--- config.mk ---
export PLATFORM = asap7
export DESIGN_NAME = layer_seq_flat
export DESIGN_NICKNAME = d
export VERILOG_FILES = /design/src/rtl/layer_seq_pkg.sv /design/src/rtl/layer_seq_if.sv /design/src/rtl/layer_seq_prog.sv /design/src/rtl/layer_seq.sv /design/src/flat_wrapper.sv
export SDC_FILE = /design/constraint.sdc
export NUM_CORES = 1
export LEC_CHECK = 0
export BUFFER_PORTS_ARGS = -buffer_cell BUFx2_ASAP7_75t_R
export CORE_MARGIN = 1
export CORE_UTILIZATION = 64
export CORNER = BC
export CTS_CLUSTER_DIAMETER = 8
export DETAILED_ROUTE_END_ITERATION = 10
export GPL_TIMING_DRIVEN = 1
export PLACE_DENSITY = 0.88
export SYNTH_ARGS = -nofsm -noshare
export SYNTH_HDL_FRONTEND = slang
export SYNTH_HIERARCHICAL = 1
export SYNTH_MINIMUM_KEEP_SIZE = 0
export SYNTH_SLANG_ARGS = --single-unit
export TNS_END_PERCENT = 1
--- constraint.sdc ---
# times in ps, capacitances in fF
create_clock -name ck -period 340 [get_ports ck]
set_input_delay 68 -clock ck [delete_from_list [all_inputs] [get_ports ck]]
set_output_delay 68 -clock ck [all_outputs]
set_load 0.5 [all_outputs]
--- src/rtl/layer_seq_pkg.sv ---
// layer_seq shared types: scheduler states, program depth and layer opcodes.
// Imported by the interface, the program file and the sequencer top.
package layer_seq_pkg;

    localparam int MAX_LAYERS = 8;
    localparam int CLOG2ML    = $clog2(MAX_LAYERS);

    localparam logic [2:0] OP_CONV1 = 3'b000;
    localparam logic [2:0] OP_CONV2 = 3'b001;
    localparam logic [2:0] OP_FC    = 3'b100;

    typedef enum logic [2:0] {
        IDLE,
        CLR,
        SETUP,
        START,
        WAIT,
        NEXT,
        FIN
    } layer_seq_state_t;

endpackage

--- src/rtl/layer_seq_if.sv ---
// Bus between a controller and layer_seq: program port, launch and fsm link.
// o_err exists only when LAYER_SEQ_TMO_EN is defined.
interface layer_seq_if;
    import layer_seq_pkg::*;

    logic               i_prog_we;
    logic [CLOG2ML-1:0] i_prog_addr;
    logic [2:0]         i_prog_opcode;
    logic [CLOG2ML:0]   i_nb_layers;
    logic               i_go;
    logic               i_fsm_done;
    logic               o_fsm_start;
    logic               o_soft_rst;
    logic [2:0]         o_opcode;
    logic               o_bank_sel;
    logic [CLOG2ML-1:0] o_layer_idx;
    logic               o_busy;
    logic               o_done;
`ifdef LAYER_SEQ_TMO_EN
    logic               o_err;
`endif

    modport master (
        output i_prog_we, i_prog_addr, i_prog_opcode,
        output i_nb_layers, i_go, i_fsm_done,
        input  o_fsm_start, o_soft_rst, o_opcode, o_bank_sel,
        input  o_layer_idx, o_busy, o_done
`ifdef LAYER_SEQ_TMO_EN
        , input o_err
`endif
    );

    modport slave (
        input  i_prog_we, i_prog_addr, i_prog_opcode,
        input  i_nb_layers, i_go, i_fsm_done,
        output o_fsm_start, o_soft_rst, o_opcode, o_bank_sel,
        output o_layer_idx, o_busy, o_done
`ifdef LAYER_SEQ_TMO_EN
        , output o_err
`endif
    );

endinterface

--- src/rtl/layer_seq_prog.sv ---
// Layer opcode program: MAX_LAYERS x 3-bit registers, one write port,
// one combinational read port, cleared by the asynchronous reset.
module layer_seq_prog #(
    parameter int MAX_LAYERS = layer_seq_pkg::MAX_LAYERS,
    parameter int AW         = $clog2(MAX_LAYERS)
) (
    input  logic          ck,
    input  logic          rst,
    input  logic          we,
    input  logic [AW-1:0] waddr,
    input  logic [2:0]    wdata,
    input  logic [AW-1:0] raddr,
    output logic [2:0]    rdata
);

    logic [2:0] mem [MAX_LAYERS];

    always_ff @(posedge ck or posedge rst) begin
        if (rst) begin
            for (int i = 0; i < MAX_LAYERS; i++) begin
                mem[i] <= 3'b000;
            end
        end else if (we) begin
            mem[waddr] <= wdata;
        end
    end

    assign rdata = mem[raddr];

endmodule

--- src/rtl/layer_seq.sv ---
// Multi-layer scheduler driving the convolution fsm/cfg/dp trio.
// Optional watchdog with o_err: define LAYER_SEQ_TMO_EN.
module layer_seq #(
    parameter int MAX_LAYERS = layer_seq_pkg::MAX_LAYERS,
    parameter int SRST_CYC   = 2,
    parameter int SETUP_CYC  = 2
`ifdef LAYER_SEQ_TMO_EN
    , parameter int TMO_CYC  = 65536
`endif
) (
    input  logic        ck,
    input  logic        rst,
    layer_seq_if.slave  bus
);
    import layer_seq_pkg::*;

    localparam int AW   = $clog2(MAX_LAYERS);
    localparam int NW   = AW + 1;
    localparam int CMAX = (SRST_CYC > SETUP_CYC) ? SRST_CYC : SETUP_CYC;
    localparam int CW   = $clog2(CMAX + 1);

    layer_seq_state_t state;

    logic [CW-1:0] cnt;
    logic [AW-1:0] idx;
    logic [NW-1:0] nb;
    logic [NW-1:0] nb_in;
    logic [2:0]    opcode;
    logic [2:0]    rd_op;
    logic          bank;
    logic          start;
    logic          srst;
    logic          busy;
    logic          done;
    logic          done_q;
    logic          done_rise;
    logic          last;
    logic          prog_we;

`ifdef LAYER_SEQ_TMO_EN
    localparam int TW = $clog2(TMO_CYC + 1);
    logic [TW-1:0] wcnt;
    logic          err;
    logic          abort;
`endif

    assign nb_in = (bus.i_nb_layers > NW'(MAX_LAYERS))
                 ? NW'(MAX_LAYERS) : bus.i_nb_layers;

    assign prog_we   = bus.i_prog_we && (state == IDLE);
    assign done_rise = bus.i_fsm_done && !done_q;
    assign last      = ({1'b0, idx} == (nb - NW'(1)));

    layer_seq_prog #(
        .MAX_LAYERS (MAX_LAYERS),
        .AW         (AW)
    ) u_prog (
        .ck    (ck),
        .rst   (rst),
        .we    (prog_we),
        .waddr (bus.i_prog_addr),
        .wdata (bus.i_prog_opcode),
        .raddr (idx),
        .rdata (rd_op)
    );

    always_ff @(posedge ck or posedge rst) begin
        if (rst) begin
            state  <= IDLE;
            cnt    <= '0;
            idx    <= '0;
            nb     <= '0;
            opcode <= 3'b000;
            bank   <= 1'b0;
            start  <= 1'b0;
            srst   <= 1'b0;
            busy   <= 1'b0;
            done   <= 1'b0;
            done_q <= 1'b0;
`ifdef LAYER_SEQ_TMO_EN
            wcnt   <= '0;
            err    <= 1'b0;
            abort  <= 1'b0;
`endif
        end else begin
            done_q <= bus.i_fsm_done;
            start  <= 1'b0;
            done   <= 1'b0;
            unique case (state)
                IDLE: begin
                    if (bus.i_go) begin
                        nb   <= nb_in;
                        idx  <= '0;
                        bank <= 1'b0;
                        busy <= 1'b1;
                        cnt  <= '0;
`ifdef LAYER_SEQ_TMO_EN
                        err  <= 1'b0;
`endif
                        if (nb_in == '0) begin
                            state <= FIN;
                        end else begin
                            state <= CLR;
                            srst  <= 1'b1;
                        end
                    end
                end
                CLR: begin
                    if (cnt == CW'(SRST_CYC - 1)) begin
                        cnt    <= '0;
                        srst   <= 1'b0;
                        state  <= SETUP;
                        opcode <= rd_op;
`ifdef LAYER_SEQ_TMO_EN
                        // watchdog clear finished: back to IDLE, no done
                        if (abort) begin
                            abort  <= 1'b0;
                            busy   <= 1'b0;
                            state  <= IDLE;
                            opcode <= opcode;
                        end
`endif
                    end else begin
                        cnt <= cnt + CW'(1);
                    end
                end
                SETUP: begin
                    if (cnt == CW'(SETUP_CYC - 1)) begin
                        cnt   <= '0;
                        state <= START;
                    end else begin
                        cnt <= cnt + CW'(1);
                    end
                end
                START: begin
                    start <= 1'b1;
                    state <= WAIT;
`ifdef LAYER_SEQ_TMO_EN
                    wcnt  <= '0;
`endif
                end
                WAIT: begin
                    if (done_rise) begin
                        bank  <= ~bank;
                        state <= NEXT;
                    end
`ifdef LAYER_SEQ_TMO_EN
                    else if (wcnt == TW'(TMO_CYC - 1)) begin
                        err   <= 1'b1;
                        abort <= 1'b1;
                        srst  <= 1'b1;
                        cnt   <= '0;
                        state <= CLR;
                    end else begin
                        wcnt <= wcnt + TW'(1);
                    end
`endif
                end
                NEXT: begin
                    if (last) begin
                        state <= FIN;
                    end else begin
                        idx   <= idx + AW'(1);
                        srst  <= 1'b1;
                        state <= CLR;
                    end
                end
                FIN: begin
                    done  <= 1'b1;
                    busy  <= 1'b0;
                    state <= IDLE;
                end
                default: state <= IDLE;
            endcase
        end
    end

    assign bus.o_fsm_start = start;
    assign bus.o_soft_rst  = srst;
    assign bus.o_opcode    = opcode;
    assign bus.o_bank_sel  = bank;
    assign bus.o_layer_idx = idx;
    assign bus.o_busy      = busy;
    assign bus.o_done      = done;
`ifdef LAYER_SEQ_TMO_EN
    assign bus.o_err       = err;
`endif

endmodule

--- src/flat_wrapper.sv ---
// flat-port wrapper written by rule: the top's interface ports become plain ports
module layer_seq_flat import layer_seq_pkg::*;
#(
    parameter int MAX_LAYERS = layer_seq_pkg::MAX_LAYERS,
    parameter int SRST_CYC   = 2,
    parameter int SETUP_CYC  = 2

)
  (ck, rst, bus_i_prog_we, bus_i_prog_addr, bus_i_prog_opcode, bus_i_nb_layers, bus_i_go, bus_i_fsm_done, bus_o_fsm_start, bus_o_soft_rst, bus_o_opcode, bus_o_bank_sel, bus_o_layer_idx, bus_o_busy, bus_o_done);
  layer_seq_if bus_i ();
  input  logic ck;
  input  logic rst;
  input wire logic [$bits(bus_i.i_prog_we)-1:0] bus_i_prog_we;
  input wire logic [$bits(bus_i.i_prog_addr)-1:0] bus_i_prog_addr;
  input wire logic [$bits(bus_i.i_prog_opcode)-1:0] bus_i_prog_opcode;
  input wire logic [$bits(bus_i.i_nb_layers)-1:0] bus_i_nb_layers;
  input wire logic [$bits(bus_i.i_go)-1:0] bus_i_go;
  input wire logic [$bits(bus_i.i_fsm_done)-1:0] bus_i_fsm_done;
  output wire logic [$bits(bus_i.o_fsm_start)-1:0] bus_o_fsm_start;
  output wire logic [$bits(bus_i.o_soft_rst)-1:0] bus_o_soft_rst;
  output wire logic [$bits(bus_i.o_opcode)-1:0] bus_o_opcode;
  output wire logic [$bits(bus_i.o_bank_sel)-1:0] bus_o_bank_sel;
  output wire logic [$bits(bus_i.o_layer_idx)-1:0] bus_o_layer_idx;
  output wire logic [$bits(bus_i.o_busy)-1:0] bus_o_busy;
  output wire logic [$bits(bus_i.o_done)-1:0] bus_o_done;
  assign bus_i.i_prog_we = bus_i_prog_we;
  assign bus_i.i_prog_addr = bus_i_prog_addr;
  assign bus_i.i_prog_opcode = bus_i_prog_opcode;
  assign bus_i.i_nb_layers = bus_i_nb_layers;
  assign bus_i.i_go = bus_i_go;
  assign bus_i.i_fsm_done = bus_i_fsm_done;
  assign bus_o_fsm_start = bus_i.o_fsm_start;
  assign bus_o_soft_rst = bus_i.o_soft_rst;
  assign bus_o_opcode = bus_i.o_opcode;
  assign bus_o_bank_sel = bus_i.o_bank_sel;
  assign bus_o_layer_idx = bus_i.o_layer_idx;
  assign bus_o_busy = bus_i.o_busy;
  assign bus_o_done = bus_i.o_done;
  layer_seq #(.MAX_LAYERS(MAX_LAYERS), .SRST_CYC(SRST_CYC), .SETUP_CYC(SETUP_CYC)) u_core (.ck(ck), .rst(rst), .bus(bus_i));
endmodule
==> metrics <==
Worst Path Arrival=204 ps; Synth Register Bits=45; Placeable Area=57.56 µm²; post-synthesis compound-gate area fraction=19.90%; Die H=9.670 µm; Seq/Total Area, Yosys=45.30%; PostCTS Resize Cnt=0; nets=351; worst skew pair latency=41 ps; clk slew on worst S/H paths=30 ps; Post-CTS Hold Fix Bufs=0; Synth warnings=34; final WL=630 µm; first-pass GRT wire length=1050 µm; adder-cell share of the synthesized area=0%; hold_sp=bus_i_fsm_done; status=finished clean; Tcrit/Tclk final=79.94%; Worst Setup End Kind=primary output; Max Cap Viol=0; CTS tree=done; Cell Area, Synth=37.66 µm²; Port Buffers=25; total CTS buffers=5; vias in the first global route=2388; fraction of M4 tracks used by global routing=2.449%; H-Tree Depth=2; Worst setup SP type=register; Final TNS setup=0 ps; CP Buf/Inv Count=2; Crit Path Max Fanout=28; Cells after DPL=385; Syn Inst Count=270; clk_skew=4.538 ps; launch point of the worst path=u_core/bus.o_layer_idx[1]; fmax=3679 MHz; GRT Util Overall=8.951%; initial core utilization=65.43%; Die W=9.670 µm; Post-CTS Setup Bufs=0; DRT Pass-1 Iters=3; critical path class=register to primary output; die area=93.51 µm²; Most Crowded Layer GR=M3; Synth cell types=34; Placer Congestion=0.5427; area share of xor/xnor cells in the synthesized design=1.355%; Final setup viols=0; final slew viol count=0; clock root cell=BUFx2; # clock sinks=45; Initial DRC Count=66; CTS Buffer Depth=2; VDD IR max=0.004887 V; drt wl/cell=1.603 µm; GR M3 Demand/Resource=19.80%; final cell count without fillers=393; Area Overhead vs Synth=13.05%; Leak=21.60 nW; M2 Usage GRT=18.76%; largest net degree at the start of global routing=29; Final min period=271.8 ps; antenna cells=0; synthesized area per cell=0.1395 µm²; WP data required=272 ps; unrepaired setup endpoints after global routing=no; GRT overflow=0; via count=2546; Ports=26; largest family of logic cells by synthesized area=simple AND/OR/NAND/NOR gates; Critical Path, Cell by Cell=INVx1 > BUFx2; DRC viols=0; DPL Wire Length=486.3 µm; share of cells above drive strength 1=29.08%; power per cell area=23600 nW/µm²; delay-heaviest family, CP=buffers and inverters; Via-to-Cell Ratio=6.478; ys async rst share=100.0%; Antenna Nets Post-Route=0; RR Startpoint=u_core/bus.o_layer_idx[1]; Min-Delay Path Class=primary input to register; Hold Violations, Final=0; simple-gate area share of the yosys netlist=25.40%; Slowest-stage cell, CP=INVx1; Least-Margin Pin Slew=158.2 ps; peak per-stage delay on the critical path=75 ps; Rows=28; Slew Limit Headroom=50.57%; top_reg_cell synth=DFFASRHQNx1
==> kinds of logic after synthesis <==
group | count (synthesis)
DFF | 45
AOI/OAI and AO/OA | 66
xor gates and xnor gates | 3
other | 2
buffers and inverters | 50
and+or+nand+nor | 104
==> per-stage QoR <==
step	util [%]	worst slack [ps]	cell area (µm²)	hold WS, ps	total power, mW
after CTS	73.96	66.24	42.57	23.84	1.004
after global routing	73.96	57.53	42.57	21.66	1.038
after floorplan	-	146.2	39.54	37.02	0.8723
after detailed placement	72.77	108.7	41.89	39.17	0.9066
after global placement	72.77	113.6	41.89	38.12	0.8995
final	73.96	68.19	42.57	23.50	1.005
==> final timing paths <==
path | depth (start not counted) | end | slack [ps]
worst min-delay path | 1 | u_core/done_q | 23
worst max-delay path | 2 | bus_o_layer_idx[1] | 68
max in group asynchronous | 2 | u_core/u_prog/mem[2] | 255
worst min register to register | 1 | u_core/bus.o_busy | 39
worst max register to register | 6 | u_core/bus.o_opcode[2] | 103
min in group asynchronous | 2 | u_core/cnt[1] | 53
==> Yosys cell counts, drive strengths merged (3+ instances only) <==
master     instances  area share [%]
AO221              3             1.2
BUF                9             2.9
DFFASRHQN         45              45
OA21              32             8.7
AO21               7             1.6
OR3                8             1.9
AND4               4             1.1
OR4                8             2.2
NOR2               6             1.4
AND2               9             2.2
NAND2             50              12
AND3              11             2.6
INV               41             4.9
AOI22              3             1.2
OA211             13             4.0
OR2                5             1.2
==> worst reg2reg max path, stage by stage (launching register included) <==
cell and delay [ps]:
DFFASRHQNx1 57, INVx1 75, NAND2x1 18, OA211x2 32
OR4x1 26, OR2x2 17, OA21x2 12
==> cell usage in the layout (no fill, tap or decap), drive strengths merged <==
master	netlist	routed
AND2	9	9
AO221	3	3
AND3	11	11
AND5	1	1
NAND3	2	2
TIEHI	2	45
BUF	9	32
AOI22	3	3
NAND2	50	50
XNOR2	2	2
OAI21	2	2
OAI22	1	1
INV	41	42
AO32	1	1
OA211	13	13
AO21	7	7
XOR2	1	1
OR4	8	8
NOR2	6	6
OA21	32	32
OR2	5	5
AND4	4	4
AOI211	2	2
AOI21	1	1
AO211	1	1
DFFASRHQN	45	45
OR3	8	8
==> where the power goes <==
part,leakage (nW),internal (mW),switching [mW],total (mW)
combinational,15.7,0.249,0.227,0.476
sequential,5.42,0.331,0.0962,0.427
clock,0.462,0.0386,0.0632,0.102
total,21.6,0.619,0.386,1.00
==> final cells by class <==
type | count | area [µm²]
Tap cell | 56 | 1.633
Inverter | 41 | 1.837
Fill cell | 316 | 14.99
Tie cell | 45 | 1.968
Sequential cell | 45 | 17.06
Clock buffer | 7 | 0.6124
Multi-Input combinational cell | 173 | 17.57
Clock inverter | 1 | 0.07290
Timing Repair Buffer | 25 | 1.823
==> flip-flops by register name, summed over array words and instances, names as in the netlist <==
name / count
u_core/bus.o_bank_sel: 1
u_core/bus.o_layer_idx: 3
u_core/bus.o_done: 1
u_core/cnt: 2
u_core/bus.o_opcode: 3
u_core/bus.o_busy: 1
u_core/state: 3
u_core/bus.o_soft_rst: 1
u_core/u_prog/mem: 24
u_core/done_q: 1
u_core/bus.o_fsm_start: 1
u_core/nb: 4
==> per-layer routing <==
layer / vias up / wire length (µm) / part of all wire [%]
M7: - / 0 / 0
M6: 0 / 0 / 0
M5: 0 / 16 / 2.5
M4: 15 / 55 / 8.7
M3: 147 / 345 / 55
M2: 1402 / 213 / 34
M1: 982 / - / -
Note: power is estimated with default switching activity, not from simulation.
